### src/rtl/step_register.sv
// Programmable-step counter with reserved-code skip, load and clear.
// Overflow either wraps and halts until acknowledged, or saturates.
module step_register #(
  parameter int WIDTH    = 2,
  parameter int MAX_VAL  = 2**WIDTH-1,
  parameter bit SKIP_EN  = 1'b1,
  parameter int SKIP_VAL = 3,
  parameter bit SATURATE = 1'b0
) (
  input  logic             clk,
  input  logic             rst_n,
  input  logic             clr,
  input  logic             load,
  input  logic [WIDTH-1:0] load_val,
  input  logic             inc,
  input  logic [WIDTH-1:0] step,
  input  logic             ovf_ack,
  output logic [WIDTH-1:0] value,
  output logic             ovf,
  output logic             ovf_pulse,
  output logic             load_err,
  output logic             halted
);

  typedef enum logic {RUN, HALT} state_e;

  localparam logic [WIDTH:0] MAXV  = (WIDTH+1)'(MAX_VAL);
  localparam logic [WIDTH:0] SKIPV = (WIDTH+1)'(SKIP_VAL);
  localparam logic [WIDTH:0] ONE   = (WIDTH+1)'(1);
  localparam logic [WIDTH-1:0] SATV =
    (SKIP_EN && SKIP_VAL == MAX_VAL) ?
    WIDTH'(MAX_VAL-1) : WIDTH'(MAX_VAL);

  state_e           state_q, state_d;
  logic [WIDTH-1:0] value_q, value_d;
  logic             ovf_q, ovf_d;
  logic             pulse_q, pulse_d;
  logic             lerr_q, lerr_d;
  logic             halted_q;

  logic [WIDTH:0] sum;
  logic [WIDTH:0] wrap;
  logic           over;
  logic           bad_load;

  always_comb begin
    sum = {1'b0, value_q} + {1'b0, step};
    if (SKIP_EN && sum == SKIPV) sum = sum + ONE;
    // wrap residue gets the skip re-applied once
    wrap = sum - MAXV - ONE;
    if (SKIP_EN && wrap == SKIPV) wrap = wrap + ONE;
    over = sum > MAXV;
    bad_load = ({1'b0, load_val} > MAXV) ||
               (SKIP_EN && {1'b0, load_val} == SKIPV);
  end

  always_comb begin
    state_d = state_q;
    value_d = value_q;
    ovf_d   = ovf_q;
    pulse_d = 1'b0;
    lerr_d  = 1'b0;
    if (state_q == RUN) begin
      if (ovf_ack) ovf_d = 1'b0;
      if (clr) begin
        value_d = '0;
        ovf_d   = 1'b0;
      end else if (load) begin
        if (bad_load) lerr_d = 1'b1;
        else value_d = load_val;
      end else if (inc) begin
        if (!over) begin
          value_d = sum[WIDTH-1:0];
        end else begin
          ovf_d   = 1'b1;
          pulse_d = 1'b1;
          if (SATURATE) begin
            value_d = SATV;
          end else begin
            value_d = wrap[WIDTH-1:0];
            state_d = HALT;
          end
        end
      end
    end else begin
      if (clr) begin
        value_d = '0;
        ovf_d   = 1'b0;
        state_d = RUN;
      end else if (ovf_ack) begin
        ovf_d   = 1'b0;
        state_d = RUN;
      end
    end
  end

  always_ff @(posedge clk) begin
    if (!rst_n) begin
      state_q  <= RUN;
      value_q  <= '0;
      ovf_q    <= 1'b0;
      pulse_q  <= 1'b0;
      lerr_q   <= 1'b0;
      halted_q <= 1'b0;
    end else begin
      state_q  <= state_d;
      value_q  <= value_d;
      ovf_q    <= ovf_d;
      pulse_q  <= pulse_d;
      lerr_q   <= lerr_d;
      halted_q <= (state_d == HALT);
    end
  end

  assign value     = value_q;
  assign ovf       = ovf_q;
  assign ovf_pulse = pulse_q;
  assign load_err  = lerr_q;
  assign halted    = halted_q;

endmodule

### config.mk
export PLATFORM = ihp-sg13g2
export DESIGN_NAME = step_register
export DESIGN_NICKNAME = d
export VERILOG_FILES = /design/src/rtl/step_register.sv
export SDC_FILE = /design/constraint.sdc
export NUM_CORES = 1
export LEC_CHECK = 0
export ABC_AREA = 1
export BUFFER_PORTS_ARGS = -buffer_cell sg13g2_buf_2
export CORE_AREA = 24 24 87 90
export CTS_CLUSTER_DIAMETER = 60
export DETAILED_ROUTE_END_ITERATION = 16
export DIE_AREA = 0 0 111 114
export GPL_ROUTABILITY_DRIVEN = 0
export PLACE_DENSITY_LB_ADDON = 0.25
export SYNTH_ARGS = -nofsm -noshare
export SYNTH_HDL_FRONTEND = slang
export SYNTH_SLANG_ARGS = --single-unit
### constraint.sdc
create_clock -name clk -period 0.9 [get_ports clk]
set_clock_uncertainty 0.2 [all_clocks]
set_input_delay 0.225 -clock clk [delete_from_list [all_inputs] [get_ports clk]]
set_output_delay 0.225 -clock clk [all_outputs]
set_load 0.02 [all_outputs]
==> results of run 1 <==
## cell type report
class	count	area, sq um	share of cell area [%]
inverter	7	43.5	4.16
clock buffer	4	34.5	3.29
timing repair buffer	26	292	27.9
tie	6	43.5	4.16
sequential	6	299	28.6
multi-input combinational	35	334	31.9
## metal layers
layer	up-vias	track usage, %	part of all wire [%]
Metal5	-	0	0
Metal4	0	0	0
Metal3	0	3.10	47
Metal2	149	3.97	53
Metal1	224	-	-
## worst paths after layout
kind              cells after the start  slack [ps]  startpoint        to
setup / recovery                      5         -50    value[1]       ovf
hold / removal                        3          70       rst_n  value[1]
setup reg to reg                      5         -50    value[1]       ovf
hold reg to reg                       2         100         ovf       ovf
## layout by cell type, fill, tap and decap left out, drive strengths merged
master / instances
dfrbpq: 6
nand2b: 3
xnor2: 1
o21ai: 5
nand3b: 1
nor3: 1
tiehi: 6
a21oi: 2
nor2: 4
xor2: 1
nand3: 4
nand2: 13
buf: 30
inv: 7
## power breakdown
group | total (uW) | switching [uW] | internal, uW
Combinational | 94.9 | 43.2 | 51.7
Clock | 135 | 57.4 | 77.8
Sequential | 377 | 5.43 | 371
Total | 607 | 106 | 501
## stage by stage
step / setup TNS (ps) / power (uW) / cell area, sq um / setup slack (ps) / hold WS (ps)
after floorplan: -53.8 / 417 / 695 / -19.9 / 112
after global placement: -878 / 454 / 889 / -186 / 92.3
after detailed placement: -909 / 453 / 889 / -176 / 95.6
after CTS: -330 / 609 / 1020 / -63.0 / 60.5
after global routing: -675 / 636 / 1050 / -128 / 79.2
final: -260 / 607 / 1050 / -51.4 / 69.4
## Yosys cell counts
cell      number  area share [%]
nand3_1        4             5.5
nor3_1         1             1.4
xor2_1         1             2.2
a21oi_1        2             2.8
inv_4          1             1.7
o21ai_1        5             6.9
nor2_2         1             1.7
inv_1          6             5.0
nand3b_1       1             1.9
tiehi          1             1.1
nor2_1         3             3.3
dfrbpq_1       6              45
nand2_1       13              14
nand2b_1       2             2.8
nand2b_2       1             2.2
xnor2_1        1             2.2
## critical path: cells and delay by family, from the launching register on
family	cells	cell delay, ps
AND/OR/NAND/NOR	2	190
flip-flops	1	230
buffers and inverters	1	90
AO/OA/AOI/OAI	2	120
## kinds of logic (layout without fill, tap and decap cells)
kind of cell / count (synthesis) / after routing / share of synthesized area, %
AO/OA/AOI/OAI: 7 / 7 / 9.70
XOR/XNOR: 2 / 2 / 4.43
other: 1 / 6 / 1.11
buffers and inverters: 7 / 37 / 6.65
AND/OR/NAND/NOR: 26 / 26 / 33.2
flip-flops: 6 / 6 / 44.9
## what timing repair did
action,in CTS,in global routing
endpoints found under the setup margin,8,9
pin swaps,3,1
setup buffers,1,2
gates resized for setup,10,3
## flip-flops by register name, summed over array words and instances, names as in the netlist
register	count
ovf	1
halted	1
ovf_pulse	1
value	2
load_err	1
==> impl_metrics.ini, run 1 <==
[routing]
routed_wl_um = 1460
drtAntennaViolNets = 0
route.metal4.wl_um = 0
vias = 373
drc = 0
viasPerCell = 4.44
drt-pass1-iter-count = 2
wl_metal2_um = 770
post_drt_wl_per_cell_um = 17.4
routed-wl-metal3_um = 691
drt_iter0_drc = 14

[timing]
rsz0062_at_grt = yes
drv_fanout = 0
setup_slack_ps = -51.4
fmax_mhz = 1050
fin_crit_sh_pct = 106
hold_viol = 0
maxSlewHeadroom_pct = 95.9
drv_slew = 0
setup_viol = 7
min_period_ps = 951
worst_pin_slew_ps = 104

[cells_and_area]
nets = 95
fillers = 277
drive_gt1_share_pct = 36.9
finalNonFillerCells = 84
final_util_pct = 27.5
syn_to_final_growth_pct = 59.8
antennaDiodeCount = 0

[cts]
cts_tree = built
clkSlewWorstSetupHoldPaths_ps = 40
cts_sinks = 6
cts-root-buf = buf_2
insertion_delay_ps = 140
cts_buffers = 3
postCtsHoldBufs = 0
cts_buffer_depth = 2
ctsHtreeMaxLevel = 1

[critical_path]
crit_top_cell = o21ai_1
cp_data_arrival_time_ps = 770
worst-path-max-fanout = 5
endpoint_kind = register
required_ps = 710
crit_path_start_kind = register
cp_cell_sequence = buf_1 > o21ai_1 > nor3_2 > nand2b_1 > o21ai_1
cpMaxStageDelayCell = dfrbpq_2
worst-setup-path-type = register to register
crit_path_max_incr_delay_ps = 230

[placed_design]
dp.cells = 77
hpwl_um = 1300
io_buffers = 15

[grt]
grt_antenna_before_repair = 0
grt-ovfl-total = 0
grt_pass1_wl_um = 2260
grt_max_degree = 6
grt_usage_pct = 1.74
grt_pass1_vias = 392

[logic_synthesis]
ys_warn_count = 1
ys_seq_elements = 6
synth_area_per_cell_sq_um = 13.4
yosysSeqAreaShare_pct = 44.9
yosysUniqueCellTypes = 16
netlist_area_sq_um = 655
synthCells = 49

[floorplanning]
die_h_um = 114
die_w_um = 111
start_util_pct = 17.2
tapCellCount = 0
num_io_pins = 16
core_sq_um = 3800
num_rows = 16
dieArea_sq_um = 12700

[run_status]
status = complete, but fails checks
violations = negative setup slack

[hold_path]
worst_hold_path_type = primary input to register

[power_and_ir_drop]
p_per_area_nw_per_um2 = 580
ir_drop_mv = 3.13
p_leak_uw = 0.176

[job]
maxCapViolCount = 0
Note: power is estimated with default switching activity, not from simulation.
==> inputs of run 2 (changes only) <==
PLACE_DENSITY_LB_ADDON = unset   (was 0.25)
==> run 2 against run 1 <==
  * Via count is 1.9% lower
  * Worst setup slack worse by 13 ps
  * Critical path depth stayed put
  * The flow still finishes with violations (negative setup slack)
  * Highest routed layer unchanged
  * Largest cell class unchanged
  * Sequential power hardly changed
  * Sequential cell count stayed put
  * Total power is 0.44% higher
==> impl_metrics.ini, run 2 (synthesis results as in run 1) <==
[run_status]
status = complete, but fails checks
violations = negative setup slack

[timing]
worst_pin_slew_ps = 115
fin_crit_sh_pct = 107
hold_viol = 0
maxSlewHeadroom_pct = 95.4
fmax_mhz = 1040
drv_slew = 0
rsz0062_at_grt = yes
setup_slack_ps = -64.2
setup_viol = 8
hold_ws_ps = 61.4
min_period_ps = 964
drv_fanout = 0

[cts]
cts_buffer_depth = 2
clkSlewWorstSetupHoldPaths_ps = 40
ctsHtreeMaxLevel = 1
cts-root-buf = buf_2
cts_buffers = 3
cts_tree = built
cts_sinks = 6
insertion_delay_ps = 140

[placed_design]
placed_area_sq_um = 896
pre_cts_ws_ps = -201
hpwl_um = 1460
io_buffers = 15

[critical_path]
crit_path_start_kind = register
worst-path-max-fanout = 5
cp_data_arrival_time_ps = 790
worst-setup-path-type = register to register
endpoint_kind = register
cp_cell_sequence = xnor2_1 > nand2_2 > o21ai_1 > nand2_1 > a21oi_2
reg2reg_setup_slack_ps = -60
timing.rr.start = value[1]
required_ps = 720
cpMaxStageDelayCell = dfrbpq_2
crit_path_max_incr_delay_ps = 230
reg2regPathDepth = 5
cp-startpoint = value[1]

[hold_path]
min_path_cells = 3
worst_hold_path_type = primary input to register
min-delay-start = rst_n

[floorplanning]
tapCellCount = 0
die_w_um = 111
die_h_um = 114
num_rows = 16
dieArea_sq_um = 12700
num_io_pins = 16
core_sq_um = 3800
start_util_pct = 17.2

[cells_and_area]
largest_reg_flops = 2
layout_commonest_cell = buf_2
final_cell_mix = buf_2 (15), nand2_1 (11), buf_1 (10)
nets = 95
final_cell_area_sq_um = 1050
final_util_pct = 27.7
syn_to_final_growth_pct = 60.7
antennaDiodeCount = 0
drive_gt1_share_pct = 38.1

[routing]
routed_wl_um = 1640
drtAntennaViolNets = 0
viasPerCell = 4.36
post_drt_wl_per_cell_um = 19.5
vias = 366
drc = 0
drt_iter0_drc = 18
drt-pass1-iter-count = 3

[grt]
grt-ovfl-total = 0
grt_pass1_wl_um = 2680
grt_max_degree = 6
grt_pass1_vias = 399
grt_usage_pct = 2.05
grt_antenna_before_repair = 0

[power_and_ir_drop]
p_per_area_nw_per_um2 = 579
ir_drop_mv = 1.67
p_leak_uw = 0.176

[job]
maxCapViolCount = 0
-- run 2: cell types whose count changed in the layout (fill, tap and decap cells not counted) --
cell / delta
a21oi_2: +1
a21oi_1: -1
-- run 2: power breakdown --
| part | total [uW] | internal [uW] | switching [uW] |
|---|---|---|---|
| sequential | 377 | 371 | 5.38 |
| combinational | 96.5 | 50.7 | 45.8 |
| clock | 136 | 77.8 | 58.4 |
| total | 609 | 500 | 110 |
-- run 2: final timing paths --
check	end
setup / recovery	value[0]
hold / removal	load_err
setup reg to reg	value[0]
hold reg to reg	ovf
-- run 2: worst max-delay path: cells and delay by family, from the launching register on --
| kind | cells | cell delay [ps] |
|---|---|---|
| xor+xnor | 1 | 110 |
| flops | 1 | 230 |
| simple gates | 2 | 160 |
| compound gates | 2 | 150 |
-- run 2: what timing repair did --
item                       CTS  global route
hold buffers                 0             0
setup buffers                1             1
resized for setup            8             6
pin swaps                    2             2
setup endpoints to repair    8             9
-- run 2: through the flow --
| stage | setup TNS, ps | instances | power [uW] |
|---|---|---|---|
| final | -314 | 84 | 609 |
| after floorplan | -53.8 | 54 | 417 |
| after detailed placement | -947 | 78 | 455 |
| after CTS | -279 | 83 | 608 |
| after global routing | -721 | 84 | 638 |
| after global placement | -768 | 78 | 453 |
-- run 2: cell type report --
class	instances	area (sq um)
fill	277	2750
multi-input combinational	35	339
sequential	6	299
timing repair buffer	26	292
inverter	7	43.5
tie	6	43.5
clock buffer	4	34.5
-- run 2: routing by layer --
layer | vias up | global-route usage, % | routed length, um
Metal1 | 223 | - | -
Metal2 | 143 | 6.05 | 1060
Metal3 | 0 | 2.61 | 577
Metal4 | 0 | 0 | 0
Metal5 | - | 0 | 0
